$ cat src/rtl/sw_debounce_pkg.sv
// sw_debounce_pkg: shared state type and default timing constants for the button conditioner.
package sw_debounce_pkg;
  typedef enum logic [1:0] {IDLE, HELD, LONG} state_t;
  localparam int DEF_DEBOUNCE_CNT = 100000;
  localparam int DEF_LONG_CNT = 10000000;
  localparam int DEF_REPEAT_CNT = 2000000;
  function automatic int max_cnt(input int a, input int b);
    return a > b ? a : b;
  endfunction
endpackage

$ cat src/rtl/sw_filter.sv
// sw_filter: synchronizes the raw active-low button and debounces it into a clean level.
module sw_filter
  import sw_debounce_pkg::*;
#(
  parameter int DEBOUNCE_CNT = DEF_DEBOUNCE_CNT
) (
  input  logic i_clk,
  input  logic i_res_n,
  input  logic i_en,
  input  logic i_sw_n,
  output logic o_level,
  output logic o_rise,
  output logic o_fall
);
  localparam int DW = $clog2(DEBOUNCE_CNT);
  logic [1:0] sync;
  logic [DW-1:0] cnt;
  logic mismatch, toggle;
  always_ff @(posedge i_clk or negedge i_res_n)
    if (!i_res_n) sync <= 2'b11;
    else sync <= {sync[0], i_sw_n};
  assign mismatch = ~sync[1] != o_level;
  assign toggle = i_en && mismatch && cnt == DW'(DEBOUNCE_CNT - 1);
  // Strobes fire the cycle before o_level flips so the top can register events in step with it.
  assign o_rise = toggle & ~o_level;
  assign o_fall = toggle & o_level;
  always_ff @(posedge i_clk or negedge i_res_n)
    if (!i_res_n) begin
      cnt <= '0;
      o_level <= 1'b0;
    end else if (!i_en) begin
      cnt <= '0;
      o_level <= 1'b0;
    end else if (!mismatch || toggle) begin
      cnt <= '0;
      o_level <= o_level ^ toggle;
    end else begin
      cnt <= cnt + 1'b1;
    end
endmodule

$ cat src/rtl/sw_debounce.sv
// sw_debounce: clean button level plus press, release, long-press and auto-repeat pulses.
module sw_debounce
  import sw_debounce_pkg::*;
#(
  parameter int DEBOUNCE_CNT = DEF_DEBOUNCE_CNT,
  parameter int LONG_CNT = DEF_LONG_CNT,
  parameter int REPEAT_CNT = DEF_REPEAT_CNT
) (
  input  logic i_clk,
  input  logic i_res_n,
  input  logic i_en,
  input  logic i_sw_n,
  output logic o_level,
  output logic o_press,
  output logic o_release,
  output logic o_long,
  output logic o_repeat
);
  localparam int HW = $clog2(max_cnt(LONG_CNT, REPEAT_CNT));
  state_t state, state_n;
  logic [HW-1:0] cnt, cnt_n;
  logic rise, fall, press_n, release_n, long_n, repeat_n;
  sw_filter #(.DEBOUNCE_CNT(DEBOUNCE_CNT)) u_filter (
    .i_clk(i_clk),
    .i_res_n(i_res_n),
    .i_en(i_en),
    .i_sw_n(i_sw_n),
    .o_level(o_level),
    .o_rise(rise),
    .o_fall(fall)
  );
  always_ff @(posedge i_clk or negedge i_res_n)
    if (!i_res_n) begin
      state <= IDLE;
      cnt <= '0;
      {o_press, o_release, o_long, o_repeat} <= '0;
    end else begin
      state <= state_n;
      cnt <= cnt_n;
      {o_press, o_release, o_long, o_repeat} <= {press_n, release_n, long_n, repeat_n};
    end
  // Release is checked first so it suppresses a coincident long/repeat event.
  always_comb begin
    state_n = state;
    cnt_n = cnt + 1'b1;
    {press_n, release_n, long_n, repeat_n} = '0;
    if (!i_en) begin
      state_n = IDLE;
      cnt_n = '0;
    end else begin
      unique case (state)
        IDLE: begin
          cnt_n = '0;
          press_n = rise;
          state_n = rise ? HELD : IDLE;
        end
        HELD, LONG: begin
          if (fall) begin
            release_n = 1'b1;
            cnt_n = '0;
            state_n = IDLE;
          end else if (state == HELD && cnt == HW'(LONG_CNT - 1)) begin
            long_n = 1'b1;
            cnt_n = '0;
            state_n = LONG;
          end else if (state == LONG && cnt == HW'(REPEAT_CNT - 1)) begin
            repeat_n = 1'b1;
            cnt_n = '0;
          end
        end
        default: begin
          state_n = IDLE;
          cnt_n = '0;
        end
      endcase
    end
  end
endmodule
$ cat config.mk
export PLATFORM = asap7
export DESIGN_NAME = sw_debounce
export DESIGN_NICKNAME = d
export VERILOG_FILES = /design/src/rtl/sw_debounce_pkg.sv /design/src/rtl/sw_filter.sv /design/src/rtl/sw_debounce.sv
export SDC_FILE = /design/constraint.sdc
export NUM_CORES = 1
export LEC_CHECK = 0
export BUFFER_PORTS_ARGS = -buffer_cell BUFx2_ASAP7_75t_R
export CAP_MARGIN = 0
export CORE_ASPECT_RATIO = 0.9
export CORE_MARGIN = 1
export CORE_UTILIZATION = 55
export CORNER = TC
export CTS_CLUSTER_SIZE = 12
export DETAILED_ROUTE_END_ITERATION = 16
export HOLD_SLACK_MARGIN = 5.0
export PLACE_DENSITY_LB_ADDON = 0.3
export SYNTH_ARGS = -nofsm -noshare
export SYNTH_HDL_FRONTEND = slang
export SYNTH_HIERARCHICAL = 1
export SYNTH_MINIMUM_KEEP_SIZE = 0
export SYNTH_SLANG_ARGS = --single-unit
export TNS_END_PERCENT = 50
$ cat constraint.sdc
# times in ps, capacitances in fF
create_clock -name i_clk -period 598 [get_ports i_clk]
set_clock_uncertainty 20 [all_clocks]
set_input_delay 89.7 -clock i_clk [delete_from_list [all_inputs] [get_ports i_clk]]
set_output_delay 89.7 -clock i_clk [all_outputs]
set_load 1 [all_outputs]
$ cat asap7_excerpts/config.mk
# Excerpt of asap7/config.mk
# The design's config.mk overrides what is set with ?=.
export DONT_USE_CELLS          = *x1p*_ASAP7* *xp*_ASAP7*
export DONT_USE_CELLS          += SDF* ICG*
export IO_PLACER_H             ?= M4
export IO_PLACER_V             ?= M5
export PLACE_DENSITY ?= 0.60
export MIN_ROUTING_LAYER       ?= M2
export MIN_CLK_ROUTING_LAYER   ?= M4
export MAX_ROUTING_LAYER       ?= M7
$ cat asap7_excerpts/tech.lef
# Excerpt of asap7/lef/asap7_tech_1x_201209.lef
LAYER M1
  TYPE ROUTING ;
  DIRECTION VERTICAL ;
  PITCH 0.036 ;
  WIDTH 0.018 ;
END M1
LAYER M2
  TYPE ROUTING ;
  DIRECTION HORIZONTAL ;
  WIDTH 0.018 ;
  PITCH 0.045 0.036 ;
END M2
LAYER M3
  TYPE ROUTING ;
  DIRECTION VERTICAL ;
  PITCH 0.036 ;
  WIDTH 0.018 ;
END M3
LAYER M4
  TYPE ROUTING ;
  DIRECTION HORIZONTAL ;
  PITCH 0.048 ;
  WIDTH 0.024 ;
END M4
LAYER M5
  TYPE ROUTING ;
  DIRECTION VERTICAL ;
  PITCH 0.048 ;
  WIDTH 0.024 ;
END M5
LAYER M6
  TYPE ROUTING ;
  DIRECTION HORIZONTAL ;
  PITCH 0.064 ;
  WIDTH 0.032 ;
END M6
LAYER M7
  TYPE ROUTING ;
  DIRECTION VERTICAL ;
  PITCH 0.064 ;
  WIDTH 0.032 ;
  TYPE ROUTING ;
  DIRECTION VERTICAL ;
END M7
# Excerpt of asap7/lef/asap7sc7p5t_28_R_1x_220121a.lef
SITE asap7sc7p5t
  CLASS CORE ;
  SIZE 0.054 BY 0.270 ;
END asap7sc7p5t
$ cat asap7_excerpts/setRC.tcl
# Excerpt of asap7/setRC.tcl
# Resistance in kohm and capacitance in fF, per um of wire. Final timing uses extracted values instead.
set_layer_rc -layer M2 -resistance 4.62311E-02 -capacitance 1.84542E-01
set_layer_rc -layer M3 -resistance 3.63251E-02 -capacitance 1.53955E-01
set_layer_rc -layer M4 -resistance 2.03083E-02 -capacitance 1.89434E-01
set_layer_rc -layer M5 -resistance 1.93005E-02 -capacitance 1.71593E-01
set_layer_rc -layer M6 -resistance 1.18619E-02 -capacitance 1.76146E-01
set_layer_rc -layer M7 -resistance 1.25311E-02 -capacitance 1.47030E-01
set_wire_rc -signal -resistance 3.23151E-02 -capacitance 1.73323E-01
set_wire_rc -clock -resistance 5.13971E-02 -capacitance 1.44549E-01
$ cat asap7_excerpts/cells.lib
/* Excerpt of the cell library that the flow read, with its values unchanged. Cells: for some kinds
   of gate, the type with the most instances after synthesis (run 1). It also covers part of the
   worst setup path after layout (run 1). Delay tables are given for some arcs of that path. Further
   tables are examples, with their first few index points only. Units and nominal conditions, the
   same in each file, are given once. Everything else is left out. */
/* asap7/lib/NLDM/asap7sc7p5t_SEQ_RVT_TT_nldm_220123.lib */
library (asap7sc7p5t_SEQ_RVT_TT_nldm_220123) {
  delay_model : table_lookup;
  capacitive_load_unit (1,ff);
  leakage_power_unit : "1pW";
  time_unit : "1ps";
  voltage_unit : "1V";
  nom_temperature : 25;
  nom_voltage : 0.7;
  operating_conditions (PVT_0P7V_25C) {
    process : 1;
    temperature : 25;
    voltage : 0.7;
  }
  lu_table_template (delay_template_7x7) {
    variable_1 : input_net_transition;
    variable_2 : total_output_net_capacitance;
  }
  power_lut_template (passive_power_template_7x1) {
    variable_1 : input_transition_time;
  }
  cell (DFFASRHQNx1_ASAP7_75t_R) {
    area : 0.37908;
    leakage_power () {
      value : 288.555;
    }
    pin (QN) {
      direction : output;
      function : "IQN";
      timing () {
        related_pin : "CLK";
        timing_sense : non_unate;
        timing_type : rising_edge;
        cell_fall (delay_template_7x7) {
          index_1 ("5, 10, 20, 40, 80, 160, 320");
          index_2 ("0.72, 1.44, 2.88, 5.76, 11.52, 23.04, 46.08");
          values ( \
            "52.3163, 58.133, 67.2161, 80.6453, 102.26, 141.037, 216.121", \
            "54.0278, 59.8579, 68.9454, 82.3745, 103.994, 142.767, 217.848", \
            "57.3852, 63.2169, 72.3062, 85.7377, 107.359, 146.133, 221.215", \
            "63.0432, 68.8819, 77.9739, 91.4094, 113.046, 151.79, 226.828", \
            "71.2421, 77.1001, 86.1947, 99.6339, 121.274, 160.028, 235.072", \
            "82.509, 88.3227, 97.4044, 110.844, 132.466, 171.227, 246.26", \
            "97.6352, 103.419, 112.47, 125.896, 147.549, 186.348, 261.403" \
          );
        }
      }
    }
    pin (CLK) {
      direction : input;
      capacitance : 0.462899;
      rise_capacitance : 0.462899;
      fall_capacitance : 0.461096;
      internal_power () {
        when : "(!D * !RESETN * !SETN * !QN)";
        rise_power (passive_power_template_7x1) {
          index_1 ("5, 10, 20");
          values ( \
            "0.267014, 0.264108, 0.259228" \
          );
        }
      }
    }
    pin (D) {
      direction : input;
      capacitance : 0.561679;
      rise_capacitance : 0.561679;
      fall_capacitance : 0.558755;
    }
    pin (RESETN) {
      direction : input;
      capacitance : 0.73979;
      rise_capacitance : 0.73979;
      fall_capacitance : 0.737324;
    }
    pin (SETN) {
      direction : input;
      capacitance : 1.07945;
      rise_capacitance : 1.07724;
      fall_capacitance : 1.07945;
    }
    ff (IQN,IQNN) {
      clear : "!SETN";
      clocked_on : "CLK";
      next_state : "!D";
      preset : "!RESETN";
    }
  }
}
/* asap7/lib/NLDM/asap7sc7p5t_SIMPLE_RVT_TT_nldm_211120.lib.gz */
library (asap7sc7p5t_SIMPLE_RVT_TT_nldm_211120) {
  lu_table_template (delay_template_7x7_x1) {
    variable_1 : input_net_transition;
    variable_2 : total_output_net_capacitance;
  }
  cell (AND3x1_ASAP7_75t_R) {
    area : 0.08748;
    leakage_power () {
      value : 100.76;
    }
    pin (Y) {
      direction : output;
      function : "(A * B * C)";
    }
    pin (A) {
      direction : input;
      capacitance : 0.589755;
      rise_capacitance : 0.589102;
      fall_capacitance : 0.589755;
    }
    pin (B) {
      direction : input;
      capacitance : 0.553015;
      rise_capacitance : 0.553015;
      fall_capacitance : 0.541101;
    }
    pin (C) {
      direction : input;
      capacitance : 0.55229;
      rise_capacitance : 0.55229;
      fall_capacitance : 0.539277;
    }
  }
  cell (NAND2x1_ASAP7_75t_R) {
    area : 0.08748;
    leakage_power () {
      value : 91.2355;
    }
    pin (Y) {
      direction : output;
      function : "(!A) + (!B)";
    }
    pin (A) {
      direction : input;
      capacitance : 0.990183;
      rise_capacitance : 0.990183;
      fall_capacitance : 0.953971;
    }
    pin (B) {
      direction : input;
      capacitance : 0.990331;
      rise_capacitance : 0.988843;
      fall_capacitance : 0.990331;
    }
  }
  cell (NOR2x1_ASAP7_75t_R) {
    area : 0.08748;
    pin (Y) {
      direction : output;
      function : "(!A * !B)";
      timing () {
        related_pin : "B";
        timing_sense : negative_unate;
        timing_type : combinational;
        cell_rise (delay_template_7x7_x1) {
          index_1 ("5, 10, 20, 40, 80, 160, 320");
          index_2 ("0.72, 1.44, 2.88, 5.76, 11.52, 23.04, 46.08");
          values ( \
            "8.21993, 11.1629, 16.8677, 28.0452, 50.4656, 95.2178, 184.709", \
            "9.71345, 12.7294, 18.3724, 29.6078, 52.0548, 96.8005, 186.4", \
            "12.2779, 15.8252, 21.623, 32.8967, 55.2697, 99.886, 189.438", \
            "15.6756, 20.4139, 27.8606, 39.4473, 61.8779, 106.531, 195.971", \
            "19.9003, 26.358, 36.3008, 51.8688, 75.5422, 120.47, 208.914", \
            "25.2662, 33.8815, 47.4124, 68.0857, 99.8104, 147.629, 237.408", \
            "31.9081, 43.0836, 61.2083, 89.1961, 132.093, 195.567, 292.277" \
          );
        }
      }
    }
    pin (A) {
      direction : input;
      capacitance : 1.00136;
      rise_capacitance : 0.963743;
      fall_capacitance : 1.00136;
    }
    pin (B) {
      direction : input;
      capacitance : 1.01718;
      rise_capacitance : 1.01718;
      fall_capacitance : 1.01471;
    }
  }
  cell (OR3x1_ASAP7_75t_R) {
    area : 0.08748;
    leakage_power () {
      value : 98.7865;
    }
    pin (Y) {
      direction : output;
      function : "(A) + (B) + (C)";
    }
    pin (A) {
      direction : input;
      capacitance : 0.591509;
      rise_capacitance : 0.591509;
      fall_capacitance : 0.589412;
    }
    pin (B) {
      direction : input;
      capacitance : 0.553062;
      rise_capacitance : 0.541743;
      fall_capacitance : 0.553062;
    }
    pin (C) {
      direction : input;
      capacitance : 0.553348;
      rise_capacitance : 0.540973;
      fall_capacitance : 0.553348;
    }
  }
  cell (OR5x1_ASAP7_75t_R) {
    area : 0.11664;
    pin (Y) {
      direction : output;
      function : "(A) + (B) + (C) + (D) + (E)";
      timing () {
        related_pin : "E";
        timing_sense : positive_unate;
        timing_type : combinational;
        cell_fall (delay_template_7x7_x1) {
          index_1 ("5, 10, 20, 40, 80, 160, 320");
          index_2 ("0.72, 1.44, 2.88, 5.76, 11.52, 23.04, 46.08");
          values ( \
            "45.4282, 49.9858, 57.2298, 69.0952, 89.6148, 127.793, 202.651", \
            "46.5301, 51.051, 58.3369, 70.1981, 90.7104, 128.885, 203.747", \
            "48.4148, 52.9409, 60.2208, 72.0801, 92.6114, 130.787, 205.631", \
            "51.6454, 56.1852, 63.4548, 75.3126, 95.836, 134.026, 208.878", \
            "56.4926, 61.1164, 68.4875, 80.4544, 101.062, 139.182, 214.048", \
            "62.7173, 67.5539, 75.1443, 87.3886, 108.389, 146.953, 221.826", \
            "71.0968, 76.2651, 84.3625, 97.1768, 118.579, 157.382, 232.573" \
          );
        }
      }
    }
    pin (A) {
      direction : input;
      capacitance : 0.516661;
      rise_capacitance : 0.516661;
      fall_capacitance : 0.515297;
    }
    pin (B) {
      direction : input;
      capacitance : 0.469667;
      rise_capacitance : 0.458156;
      fall_capacitance : 0.469667;
    }
    pin (C) {
      direction : input;
      capacitance : 0.468006;
      rise_capacitance : 0.456165;
      fall_capacitance : 0.468006;
    }
    pin (D) {
      direction : input;
      capacitance : 0.468636;
      rise_capacitance : 0.457041;
      fall_capacitance : 0.468636;
    }
    pin (E) {
      direction : input;
      capacitance : 0.505944;
      rise_capacitance : 0.493509;
      fall_capacitance : 0.505944;
    }
  }
}
Word level (Yosys, flattened, before mapping)
Cells that the tools add are included.
W data, S select, Z words.
{"block": "word_totals", "ff_bits": 50, "latch_bits": 0, "mem_bits_rw": 0, "romBits": 0, "in_bits": 4, "out_inout_bits": 5, "word_cells": 60, "memories": 0}
{"block": "op_classes", "n_addsub": 2, "n_mul": 0, "div_mod_pow": 0, "n_lt_le_gt_ge": 0, "eq_ne": 8, "n_shift": 0, "muxes": 28, "bitwise": 5, "n_reduce_logical": 8}
{"cell": "$mux W24", "n": 5}
{"cell": "$mux W17", "n": 2}
{"cell": "$add A24 B1 Y24 const B", "n": 1}
{"cell": "$eq A24 B21 Y1 const B", "n": 1}
{"cell": "$eq A24 B24 Y1 const B", "n": 1}
{"cell": "$add A17 B1 Y17 const B", "n": 1}
{"cell": "$eq A17 B17 Y1 const B", "n": 1}
{"cell": "$mux W1", "n": 17}
{"cell": "$mux W2", "n": 3}
{"cell": "$logic_and A1 B1 Y1", "n": 4}
{"cell": "$ne A4 B4 Y1 const B", "n": 1}
{"cell": "$pmux W2 S2", "n": 1}
{"cell": "$and A1 B1 Y1", "n": 2}
{"cell": "$eq A2 B1 Y1 const B", "n": 1}
{"cell": "$eq A2 B2 Y1 const B", "n": 1}
{"cell": "$logic_not A2 Y1", "n": 1}
{"cell": "$ne A2 B1 Y1 const B", "n": 1}
{"cell": "$not A1 Y1", "n": 2}
{"cell": "$reduce_or A2 Y1", "n": 1}
{"cell": "$logic_not A1 Y1", "n": 1}
{"cell": "$logic_or A1 B1 Y1", "n": 1}
{"cell": "$ne A1 B1 Y1", "n": 1}
{"cell": "$xor A1 B1 Y1", "n": 1}

Depth between registers and ports, before layout
Gate-level depths: netlist (run 1).
{"block": "logic_depth", "word_depth": 8, "ltp_mapped": 10, "mapped_depth_nobuf": 7}

Hierarchy
The synthesis (run 1) kept the hierarchy.
{"module": "sw_debounce", "instances": 1, "cells_each": 142, "area_per_inst_um2": 21.885, "seq_area_each_um2": 11.372}
{"module": "sw_filter", "instances": 1, "cells_each": 90, "area_per_inst_um2": 14.157, "seq_area_each_um2": 7.582}

Worst setup path before layout (run 1)
No wires, ideal clock.
{"block": "synth_timing", "path_kind": "reg2reg", "startpoint": "register u_filter.cnt[0]", "endpoint": "register cnt[17] (netlist name)", "setup_time_ps": 8.1, "t_arrival_ps": 379.2, "required_ps": 569.9, "setup_slack_ps": 190.7, "path_stages_with_launch": 11, "n_path_buf": 3, "synth_period_minus_slack_ps": 407.3, "path_cell_list": "DFFASRHQNx1 OR5x1 BUFx3 OR4x1 OR4x1 NOR2x1 OR2x2 BUFx2 AOI21x1 BUFx2 AND2x2"}
{"item": "from (decl)", "line_no": "sw_filter.sv:17", "text": "logic [DW-1:0] cnt;"}
{"item": "from (signal assigned)", "line_no": "sw_filter.sv:38", "text": "cnt <= cnt + 1'b1;"}

The excerpt's cells in the synthesized netlist (run 1)
{"cell_type": "DFFASRHQNx1", "n": 50, "area_um2": 18.954}
{"cell_type": "AND3x1", "n": 35, "area_um2": 3.062}
{"cell_type": "NAND2x1", "n": 24, "area_um2": 2.100}
{"cell_type": "OR3x1", "n": 17, "area_um2": 1.487}
{"cell_type": "NOR2x1", "n": 5, "area_um2": 0.437}
{"cell_type": "OR5x1", "n": 3, "area_um2": 0.350}
{"cell_type": "types not in the excerpt (25)", "n": 98, "area_um2": 9.652}
{"cell_type": "all cells", "n": 232, "area_um2": 36.042}

Slew, load and delay along the final worst setup path (run 1)
Extracted parasitics: loads include the wires, and delays are computed at the effective capacitance, not at the whole load.
{"block": "layout_launch", "path_kind": "reg2reg", "launch_clk_at_ps": 55.0}
{"cell_type": "DFFASRHQNx1", "arc": "CLK to QN", "edges": "rise to fall", "wire_delay_in_ps": 0.0, "input_transition_ps": 41.4, "output_load_fF": 3.95, "cell_delay_ps": 83.2}
{"cell_type": "OR5x1", "arc": "E to Y", "edges": "fall to fall", "wire_delay_in_ps": 0.2, "input_transition_ps": 46.6, "output_load_fF": 5.51, "cell_delay_ps": 74.5}
{"cell_type": "OR4x1", "arc": "C to Y", "edges": "fall to fall", "wire_delay_in_ps": 0.9, "input_transition_ps": 51.3, "output_load_fF": 1.38, "cell_delay_ps": 48.3}
{"cell_type": "OR4x1", "arc": "D to Y", "edges": "fall to fall", "wire_delay_in_ps": 0.1, "input_transition_ps": 19.2, "output_load_fF": 3.91, "cell_delay_ps": 53.8}
{"cell_type": "NOR2x1", "arc": "B to Y", "edges": "fall to rise", "wire_delay_in_ps": 0.3, "input_transition_ps": 37.1, "output_load_fF": 1.25, "cell_delay_ps": 18.5}
{"cell_type": "OR2x2", "arc": "A to Y", "edges": "rise to rise", "wire_delay_in_ps": 0.1, "input_transition_ps": 22.4, "output_load_fF": 5.21, "cell_delay_ps": 32.7}
{"cell_type": "AOI21x1", "arc": "B to Y", "edges": "rise to fall", "wire_delay_in_ps": 0.1, "input_transition_ps": 27.9, "output_load_fF": 16.97, "cell_delay_ps": 52.7}
{"cell_type": "OA211x2", "arc": "C to Y", "edges": "fall to fall", "wire_delay_in_ps": 3.7, "input_transition_ps": 117.1, "output_load_fF": 0.65, "cell_delay_ps": 72.1}
{"block": "layout_capture", "t_arrival_ps": 496.5, "required_ps": 630.0, "setup_slack_ps": 133.5}

==> results of run 1 <==
per-stage QoR:
stage	setup WS (ps)	power, mW	hold slack, ps
CTS	136	0.104	21.4
global route	120	0.107	18.2
global placement	151	0.0626	27.5
floorplan	191	0.0602	26.6
detailed placement	144	0.0627	27.4
finish	134	0.103	22.7
critical path, stage by stage, from the launching register on:
cell	delay [ps]
DFFASRHQNx1	83
OR5x1	75
OR4x1	48
OR4x1	54
NOR2x1	18
OR2x2	33
AOI21x1	53
OA211x2	72
sequential cells by signal, indices dropped and copies added (netlist names):
name              cells
cnt                  24
u_filter/cnt         17
state                 2
u_filter/sync         2
o_long                1
o_press               1
o_release             1
o_repeat              1
u_filter/o_level      1
worst min path at each step:
stage | end | cells past startpoint | slack, ps | startpoint
after detailed placement | u_filter/sync[1]$_DFF_PN1_ | 1 | 27 | u_filter/sync[0]$_DFF_PN1_
after CTS | u_filter/sync[0]$_DFF_PN1_ | 2 | 21 | i_sw_n
after global placement | u_filter/sync[1]$_DFF_PN1_ | 1 | 27 | u_filter/sync[0]$_DFF_PN1_
final | u_filter/sync[0]$_DFF_PN1_ | 2 | 23 | i_sw_n
after global routing | u_filter/sync[0]$_DFF_PN1_ | 2 | 18 | i_sw_n
after floorplan | u_filter/sync[1]$_DFF_PN1_ | 1 | 27 | u_filter/sync[0]$_DFF_PN1_
kinds of logic after synthesis:
family	synth area share (%)
other	0.243
AOI/OAI and AO/OA	5.30
xor gates and xnor gates	4.89
and+or+nand+nor	33.2
DFF	52.6
buffers and inverters	3.80
where the power goes:
part | internal (mW) | total [mW] | switching, mW | leakage, nW
logic | 0.00105 | 0.00628 | 0.00521 | 18.4
clock network | 0.0125 | 0.0419 | 0.0294 | 0.554
registers | 0.0540 | 0.0544 | 0.000348 | 7.09
total | 0.0676 | 0.103 | 0.0350 | 26.0
layer usage:
layer | track usage, % | up-vias | wire length [microns]
M4 | 1.63 | 8 | 36
M1 | - | 849 | -
M5 | 1.47 | 0 | 7
M7 | 0 | - | 0
M3 | 12.9 | 96 | 257
M2 | 16.9 | 1258 | 215
M6 | 0 | 0 | 0
cell usage in the layout, fill, tap and decap left out, drive strengths merged:
cell type   n
OR5         5
OA211       2
XOR2        7
NAND2      24
TIEHI      50
OR2        13
AND4        6
DFFASRHQN  50
AOI21       2
XNOR2       4
OR4         7
OA21        1
OAI21      10
INV        18
NOR3        1
AO21        2
OR3        18
NAND3       1
AND3       36
AND2       11
NOR2        6
BUF        16
synthesized netlist by cell type:
| library cell | n |
|---|---|
| OR2x4 | 1 |
| AOI21x1 | 2 |
| OR4x1 | 6 |
| XNOR2x2 | 4 |
| OR5x2 | 2 |
| AO21x1 | 2 |
| BUFx2 | 3 |
| AND2x2 | 9 |
| XOR2x2 | 7 |
| NAND2x1 | 24 |
| INVx1 | 17 |
| AND3x2 | 1 |
| AND2x4 | 2 |
| OA21x2 | 1 |
| OA211x2 | 2 |
| AND3x1 | 35 |
| NOR2x1 | 5 |
| NOR2x2 | 1 |
| DFFASRHQNx1 | 50 |
| OR3x2 | 1 |
| NAND3x1 | 1 |
| OR3x1 | 17 |
| BUFx6f | 1 |
| NOR3x1 | 1 |
| AND4x1 | 6 |
| OR4x2 | 1 |
| OR2x2 | 12 |
| OAI21x1 | 10 |
| TIEHIx1 | 2 |
| OR5x1 | 3 |
| BUFx3 | 3 |
layout make-up:
class | instances | area (sq um)
sequential | 50 | 19.0
tap | 56 | 1.63
multi-input combinational | 156 | 15.6
fill | 338 | 23.7
timing repair buffer | 9 | 0.656
tie | 50 | 2.19
clock buffer | 7 | 0.510
inverter | 17 | 0.744
clock inverter | 1 | 0.0729
timing repair:
action / in CTS / in global routing
setup buffers: 0 / 0
endpoints found under the hold margin: 1 / 0
hold buffers: 1 / 0
==> key figures, run 1 <==
Status
  – Status: finished clean

STA
  – Fmax: 2.15 GHz
  – Hold Vio Cnt, Final: 0
  – Slew HR: a little under a third
  – Final Max Slew Viols: 0
  – Period utilization: just under 80%
  – Final setup vio count: 0
  – Final setup TNS: 0 ps
  – RSZ-0062 raised after global routing: false
  – Min Tclk post-route: roughly 460 ps
  – Worst-margin pin slew: 224 ps

Cells and area
  – Final Non-Filler Cells: between 300 and 400
  – Share of layout cells above drive strength 1: 21.0%
  – Post-route cell area: 40.4 sq um
  – Final Util: a little over three fifths
  – Nets: around 300
  – Layout overhead on the synthesized area: 12.1%
  – # diodes: 0

Placement
  – Dpl cell area: 39.7 sq um
  – PortBufs: 8
  – Final GP Congestion: 0.556
  – DP Wirelength: 373 microns
  – Placed insts: 337

Critical path
  – CP endpoint: cnt[22]$_DFF_PN0_
  – CP endpoint kind: flip-flop
  – Crit path from: u_filter/cnt[0]$_DFF_PN0_
  – Cell count of the worst reg-to-reg path: 7
  – Worst-path fanout max: 24
  – Critical Path AT: 496 ps
  – Critical path class: reg -> reg
  – Crit start category: flip-flop
  – Worst Path Required: ~630 ps
  – R2R Setup Slk: 134 ps
  – Worst R2R End: cnt[22]$_DFF_PN0_
  – R2r startpoint: u_filter/cnt[0]$_DFF_PN0_

Route
  – Vias: 2211
  – ANT nets after route: 0
  – Drt first pass iters: 3
  – First DRT Iteration DRCs: 62
  – Post-route DRC: 0
  – Routed length per instance: 1.49 microns
  – Total routed wirelength: 517 microns
  – Vias per cell: 6.39

Yosys
  – Synthesized area: 36.0 sq um
  – Post-Syn Instances: 232
  – Yosys top cell by area: DFFASRHQNx1
  – Avg Cell Area, Syn: 0.155 sq um
  – Sequential-to-total area share from yosys stat: 52.6%
  – Synth warnings: 33
  – Post-synth top area share: 52.6%
  – Netlist cell types: 31
  – Flops & latches, synth: 50
  – Top post-synthesis cells by area: DFFASRHQNx1 53%, AND3x1 8.5%, NAND2x1 5.8%

CTS
  – Clock Latency Late Sink: 56 ps
  – CTS tree: done
  – H-tree Lvls: 2
  – Clock root buffer: BUFx2
  – Total CTS buffers: 5
  – Clk slew on worst S/H paths: 42 ps
  – Longest Clk Path Bufs: 2
  – Clk sink count: 50
  – Post-CTS sizing: 0

Floorplanning
  – Row count: 28
  – Width of the chip: 10.5 microns
  – Die Y: 9.68 microns
  – Initial Util: 56.2%
  – I/O pin total: 9
  – Core area: 64.1 sq um
  – Die area: 102 sq um

Global routing
  – Global-route wire length before repair: around 900 microns
  – Vias in the first global route: 1999
  – Congestion Overflow GR: 0
  – Pin count of the biggest net entering global routing: approximately 50
  – Global-route usage over all layers: under 10%

Min path
  – Min-delay worst type: in -> reg

Job
  – Max Cap Viol: 0

Power
  – Static Leak: ~26 nW
  – Power per cell area: roughly 2500 mW/mm^2
  – Max IR drop VDD: 0.00106 V
(Power assumes the default switching activity.)
==> run 2: changes to the inputs <==
ABC_AREA = 1   (was not set)
clock period = 415 ps   (was 598 ps; I/O delays follow)
==> run 2 against run 1 <==
Power increased by 61%; clock power increased by 84%; non-clock buffer count increased by 4; final cell count increased by 32%; synthesized cell count increased by 41%; core utilization decreased by 0.72 points; combinational power increased by 61%; synthesized area increased by 31%; sequential power increased by 44%; critical endpoint is now cnt[8]$_DFF_PN0_; largest power group unchanged; highest routed layer unchanged.
==> key figures, run 2 <==
Critical path
  – R2R Setup Slk: 23 ps (-111 ps)
  – Crit path from: u_filter/cnt[0]$_DFF_PN0_
  – Cell count of the worst reg-to-reg path: 10 (+3)
  – Crit-path max cell delay: 78 ps (-5 ps)
  – Critical Path AT: 411 ps (-86 ps)
  – Worst-path fanout max: 22 (-8.3%)
  – Delay-heaviest family, CP: simple AND/OR/NAND/NOR gates
  – Buffers & Inverters on Critical Path: 2 (+2)
  – R2r startpoint: u_filter/cnt[0]$_DFF_PN0_
  – CP endpoint: cnt[8]$_DFF_PN0_
  – Crit start category: flip-flop
  – Worst Path Required: 434 ps (-196 ps)
  – CP endpoint kind: flip-flop
  – Crit path cell chain: NOR2x2 -> NAND2x2 -> INVx2 -> NAND2x1 -> NOR3x1 -> OR3x1 -> AOI21x1 -> NAND2x2 -> BUFx6f -> NOR2x2
  – Worst R2R End: cnt[8]$_DFF_PN0_
  – CP Depth: 10 (+3)
  – Critical path class: reg -> reg
  – Slowest cell on crit path: DFFASRHQNx1

Cells and area
  – Highest-count cells in the layout ignoring fill and taps: 54 x NOR2x1, 50 x DFFASRHQNx1, 50 x TIEHIx1
  – Biggest regs: cnt x24, u_filter/cnt x17
  – Area occupied by multi-input gates: 25.4 sq um (+63%)
  – Share of layout cells above drive strength 1: 24.6% (+3.5 points)
  – Final Util: 62.3% (-0.72 points)
  – Reg with most FFs: cnt
  – Max FFs per register: 24 (unchanged)
  – Fillers: 453 (+34%)
  – Most common cell after layout, fill and taps aside: NOR2x1
  – Sequential cell area: 19.0 sq um (unchanged)
  – Final Non-Filler Cells: 455 (+32%)
  – Nets: 394 (+34%)
  – Layout overhead on the synthesized area: 10.7%
  – # diodes: 0 (unchanged)

Route
  – Post-route DRC: 0 (unchanged)
  – Wl on M2: 281 microns (+31%)
  – Vias: 2683 (+21%)
  – Total routed wirelength: 626 microns (+21%)
  – Vias per cell: 5.90 (-7.7%)
  – Drt first pass iters: 2 (-1)
  – M3 WL post-DR: 292 microns (+14%)
  – ANT nets after route: 0 (unchanged)
  – Routed length per instance: 1.38 microns (-7.9%)
  – First DRT Iteration DRCs: 48 (-23%)
  – M4 Wirelength: 44 microns (+22%)

Yosys
  – Count leader, synth: NOR2x1
  – Synth warnings: 33 (unchanged)
  – Synthesized area: 47.3 sq um (+31%)
  – Main synth FF type: DFFASRHQNx1
  – Post-synth top area share: 40.1% (-12 points)
  – Post-Syn Instances: 326 (+41%)
  – Sequential-to-total area share from yosys stat: 40.1% (-12 points)
  – Netlist cell types: 24 (-23%)
  – Synth async-reset ratio: 100% (unchanged)
  – Yosys top cell by area: DFFASRHQNx1
  – Top cells by count, synth: 54 x NOR2x1, 50 x DFFASRHQNx1, 45 x INVx1, 36 x NAND2x1, 26 x NOR2x2
  – Top post-synthesis cells by area: DFFASRHQNx1 40%, NOR2x1 10%, NOR2x2 8.0%
  – Avg Cell Area, Syn: 0.145 sq um (-6.7%)
  – Flops & latches, synth: 50 (unchanged)

Global routing
  – Global-route wire length before repair: 1100 microns (+22%)
  – Congestion Overflow GR: 0 (unchanged)
  – Vias in the first global route: 2410 (+21%)
  – Pin count of the biggest net entering global routing: 51 (unchanged)
  – Global-route usage over all layers: 6.76% (+0.016 points)

Placement
  – Placed insts: 444 (+32%)
  – DP Wirelength: 486 microns (+30%)
  – Final GP Congestion: 0.541 (-2.6%)
  – PortBufs: 8 (unchanged)

STA
  – Hold slack final: 9.42 ps (-13.3 ps)
  – Fmax: 2.55 GHz (+18%)
  – Final setup TNS: 0 ps (unchanged)
  – Worst-margin pin slew: 219 ps (-5.07 ps)
  – Slew HR: 31.7% (+1.6 points)
  – Min Tclk post-route: 392 ps (-72.5 ps)
  – Final Max Slew Viols: 0 (unchanged)
  – RSZ-0062 raised after global routing: false
  – Hold Vio Cnt, Final: 0 (unchanged)
  – Period utilization: 94.5% (+17 points)
  – Final setup vio count: 0 (unchanged)

CTS
  – Clk slew on worst S/H paths: 44 ps (+2 ps)
  – Setup Buffers After CTS: 0 (unchanged)
  – CTS tree: done
  – Longest Clk Path Bufs: 2 (unchanged)
  – Total CTS buffers: 5 (unchanged)
  – Clock Latency Late Sink: 58 ps (+2 ps)
  – Post-CTS sizing: 0 (unchanged)
  – Clock root buffer: BUFx2
  – Clk sink count: 50 (unchanged)
  – H-tree Lvls: 2 (unchanged)

Min path
  – Min-delay worst type: in -> reg
  – WHS Path Cells: 3 (+1)

Power
  – Power per cell area: 3160 mW/mm^2 (+24%)
  – Static Leak: 33.3 nW (+28%)
  – Max IR drop VDD: 0.00127 V (+19%)

Floorplanning
  – I/O pin total: 9 (unchanged)
  – Width of the chip: 11.8 microns (+12%)
  – Core area: 84.0 sq um (+31%)
  – Die Y: 10.8 microns (+12%)
  – Initial Util: 56.3% (about the same)
  – Row count: 32 (+14%)
  – Die area: 127 sq um (+25%)

Status
  – Status: finished clean

Job
  – Max Cap Viol: 0 (unchanged)
-- run 2: what timing repair did --
item                                    CTS  global route
hold buffers                              3             0
endpoints found under the setup margin    0             0
hold endpoints to repair                  3             0
-- run 2: power breakdown --
part | total, mW | internal [mW] | switching [mW]
registers | 0.0783 | 0.0778 | 0.000486
logic | 0.0101 | 0.00161 | 0.00843
clock network | 0.0770 | 0.0328 | 0.0442
total | 0.165 | 0.112 | 0.0531
-- run 2: cell families after synthesis --
logic type | count (synthesis) | synth area share (%)
DFF | 50 | 40.1
xor gates and xnor gates | 22 | 7.47
buffers and inverters | 50 | 5.89
and+or+nand+nor | 176 | 40.4
AOI/OAI and AO/OA | 26 | 5.92
other | 2 | 0.185
-- run 2: cell type report --
cell class                      count  share of cell area, %
Sequential cell                    50                   36.2
Clock buffer                        8                   1.56
Timing Repair Buffer               13                   1.98
Tie cell                           50                   4.18
Multi-Input combinational cell    224                   48.6
Tap cell                           64                   3.57
Inverter                           46                   3.87
-- run 2: through the flow --
stage | total power [mW] | instance area, sq um | worst slack [ps]
floorplan | 0.0877 | 49.4 | 57.5
global route | 0.172 | 52.3 | 4.04
global placement | 0.0910 | 51.3 | 33.1
finish | 0.165 | 52.3 | 23.0
CTS | 0.167 | 52.3 | 22.3
detailed placement | 0.0910 | 51.3 | 25.9
-- run 2: worst min-delay path by stage --
stage                                             to                  startpoint  slack (ps)
after floorplan           u_filter/sync[0]$_DFF_PN1_                     i_res_n          16
after global placement    u_filter/sync[1]$_DFF_PN1_  u_filter/sync[0]$_DFF_PN1_          27
after detailed placement  u_filter/sync[1]$_DFF_PN1_  u_filter/sync[0]$_DFF_PN1_          27
after CTS                 u_filter/sync[0]$_DFF_PN1_                      i_sw_n           8
after global routing      u_filter/sync[0]$_DFF_PN1_                      i_sw_n           6
final                     u_filter/sync[0]$_DFF_PN1_                      i_sw_n           9
-- run 2: routing by layer --
layer | up-vias | GRT usage, % | part of all wire (%)
M1 | 1076 | - | -
M6 | 0 | 0 | 0
M4 | 6 | 1.88 | 7.0
M5 | 0 | 1.52 | 1.3
M2 | 1512 | 17.2 | 45
M3 | 89 | 12.6 | 47
M7 | - | 0 | 0
-- run 2: worst min-delay path: stages --
cell and delay, ps:
BUFx2 15, BUFx2 17, BUFx2 17
==> run 3: changes to the inputs <==
clock period = 440 ps   (was 415 ps; I/O delays follow)
==> run 3 against run 2 <==
Worst setup slack gained 21 ps; clock-buffer cell count shrank 1; combinational power fell by 8%.
==> key figures, run 3 (same netlist as run 2, synthesis figures left out) <==
Cells and area
  – Sequential cell area: 19.0 sq um (unchanged)
  – Max FFs per register: 24 (unchanged)
  – Reg with most FFs: cnt
  – Final Util: 61.9% (-0.42 points)
  – Layout overhead on the synthesized area: 9.97%
  – Highest-count cells in the layout ignoring fill and taps: 54 x NOR2x1, 50 x DFFASRHQNx1, 50 x TIEHIx1
  – Nets: 394 (unchanged)
  – Biggest regs: cnt x24, u_filter/cnt x17
  – Post-route cell area: 52.0 sq um (-0.67%)
  – # diodes: 0 (unchanged)
  – Share of layout cells above drive strength 1: 24.4% (-0.19 points)
  – Area occupied by multi-input gates: 25.4 sq um (unchanged)
  – Most common cell after layout, fill and taps aside: NOR2x1
  – Final Non-Filler Cells: 454 (-0.22%)
  – Fillers: 437 (-3.5%)

STA
  – Min Tclk post-route: 396 ps (+3.91 ps)
  – PnR worst setup slack: 44.1 ps (+21.1 ps)
  – RSZ-0062 raised after global routing: false
  – Final setup vio count: 0 (unchanged)
  – Period utilization: 90.0% (-4.5 points)
  – Fmax: 2.53 GHz (-0.99%)
  – Hold slack final: 6.50 ps (-2.92 ps)
  – Final Max Slew Viols: 0 (unchanged)
  – Worst-margin pin slew: 219 ps (-0.0892 ps)
  – Hold Vio Cnt, Final: 0 (unchanged)
  – Slew HR: 31.7% (about the same)
  – Final setup TNS: 0 ps (unchanged)

Power
  – Tot Pwr: 0.138 mW (-16%)
  – Static Leak: 32.7 nW (-1.6%)
  – Max IR drop VDD: 0.00102 V (-19%)
  – Power per cell area: 2660 mW/mm^2 (-16%)

Floorplanning
  – Row count: 32 (unchanged)
  – Core area: 84.0 sq um (unchanged)
  – Die Y: 10.8 microns (unchanged)
  – Width of the chip: 11.8 microns (unchanged)
  – Initial Util: 56.3% (unchanged)
  – I/O pin total: 9 (unchanged)
  – Die area: 127 sq um (unchanged)

Placement
  – PortBufs: 8 (unchanged)
  – Placed insts: 445 (+0.23%)
  – Place WS: 45.6 ps (+19.7 ps)
  – DP Wirelength: 501 microns (+3.1%)
  – Final GP Congestion: 0.528 (-2.5%)
  – Dpl cell area: 51.3 sq um (about the same)

Critical path
  – Buffers & Inverters on Critical Path: 2 (unchanged)
  – CP endpoint kind: flip-flop
  – R2r startpoint: u_filter/cnt[0]$_DFF_PN0_
  – Crit path from: u_filter/cnt[0]$_DFF_PN0_
  – Worst-path fanout max: 13 (-41%)
  – Cell count of the worst reg-to-reg path: 10 (unchanged)
  – R2R Setup Slk: 44 ps (+21 ps)
  – Worst R2R End: cnt[14]$_DFF_PN0_
  – Worst Path Required: 456 ps (+22 ps)
  – Critical path class: reg -> reg
  – CP endpoint: cnt[14]$_DFF_PN0_
  – Critical Path AT: 412 ps (about the same)
  – Crit path cell chain: NOR2x2 -> NAND2x2 -> INVx2 -> NAND2x1 -> NOR3x1 -> OR3x1 -> AOI21x1 -> NAND2x2 -> BUFx3 -> NOR2x2
  – Delay-heaviest family, CP: simple AND/OR/NAND/NOR gates
  – Crit start category: flip-flop
  – CP Depth: 10 (unchanged)
  – Slowest cell on crit path: DFFASRHQNx1
  – Crit-path max cell delay: 77 ps (about the same)

Global routing
  – Congestion Overflow GR: 0 (unchanged)
  – Pin count of the biggest net entering global routing: 51 (unchanged)
  – Vias in the first global route: 2524 (+4.7%)
  – Global-route usage over all layers: 6.78% (+0.016 points)
  – Global-route wire length before repair: 1110 microns (+0.73%)

Route
  – Total routed wirelength: 635 microns (+1.4%)
  – Routed length per instance: 1.40 microns (+1.7%)
  – Drt first pass iters: 2 (unchanged)
  – First DRT Iteration DRCs: 31 (-35%)
  – Post-route DRC: 0 (unchanged)
  – Vias per cell: 5.81 (-1.4%)
  – ANT nets after route: 0 (unchanged)
  – Vias: 2639 (-1.6%)

CTS
  – CTS tree: done
  – Longest Clk Path Bufs: 2 (unchanged)
  – Clk slew on worst S/H paths: 40 ps (-4 ps)
  – Clock root buffer: BUFx2
  – Clock Latency Late Sink: 56 ps (-2 ps)
  – H-tree Lvls: 2 (unchanged)
  – Clk sink count: 50 (unchanged)
  – Total CTS buffers: 5 (unchanged)

Status
  – Status: finished clean

Job
  – Max Cap Viol: 0 (unchanged)

Min path
  – Min-delay worst type: in -> reg
-- run 3: changes by cell type in the layout (fill, tap and decap cells not counted), sizes merged --
cell / previous run / this run
BUF: 21 / 20
-- run 3: what timing repair did --
action,CTS,global route
hold buffers,2,0
hold endpoints to repair,1,0
gates resized for setup,0,0
setup buffers,0,0
-- run 3: worst register-to-register path, stage delays in order (launching register included) --
cell	delay, ps
DFFASRHQNx1	77
NOR2x2	29
NAND2x2	33
INVx2	18
NAND2x1	23
NOR3x1	21
OR3x1	41
AOI21x1	31
NAND2x2	14
BUFx3	47
NOR2x2	21
-- run 3: layer usage --
layer | wire (microns) | share of wire [%] | up-vias | track usage [%]
M7 | 0 | 0 | - | 0
M6 | 0 | 0 | 0 | 0
M5 | 7 | 1.1 | 0 | 1.32
M4 | 45 | 7.1 | 9 | 1.69
M3 | 301 | 47 | 80 | 12.9
M2 | 281 | 44 | 1475 | 17.2
M1 | - | - | 1075 | -
-- run 3: worst min path at each step --
stage,end,slack [ps],start,cells after the start
2_1_floorplan,u_filter/sync[0]$_DFF_PN1_,19,i_res_n,0
3_3_place_gp,u_filter/sync[1]$_DFF_PN1_,32,u_filter/sync[0]$_DFF_PN1_,1
3_5_place_dp,u_filter/sync[1]$_DFF_PN1_,32,u_filter/sync[0]$_DFF_PN1_,1
4_1_cts,u_filter/o_level$_DFFE_PN0P_,5,i_en,3
5_1_grt,u_filter/o_level$_DFFE_PN0P_,6,i_en,3
6_report,u_filter/o_level$_DFFE_PN0P_,6,i_en,3
-- run 3: cell type report --
type	count	area share, %
repair buffers	13	1.91
multi-input cells	224	48.9
flip-flops and latches	50	36.5
tie cells	50	4.21
clock buffers	7	0.982
inverters	46	3.90
well taps	64	3.59
-- run 3: power breakdown --
group          switching [mW]  total, mW  internal, mW
clock network          0.0389     0.0550        0.0161
registers            0.000452     0.0739        0.0735
logic                 0.00790    0.00934       0.00141
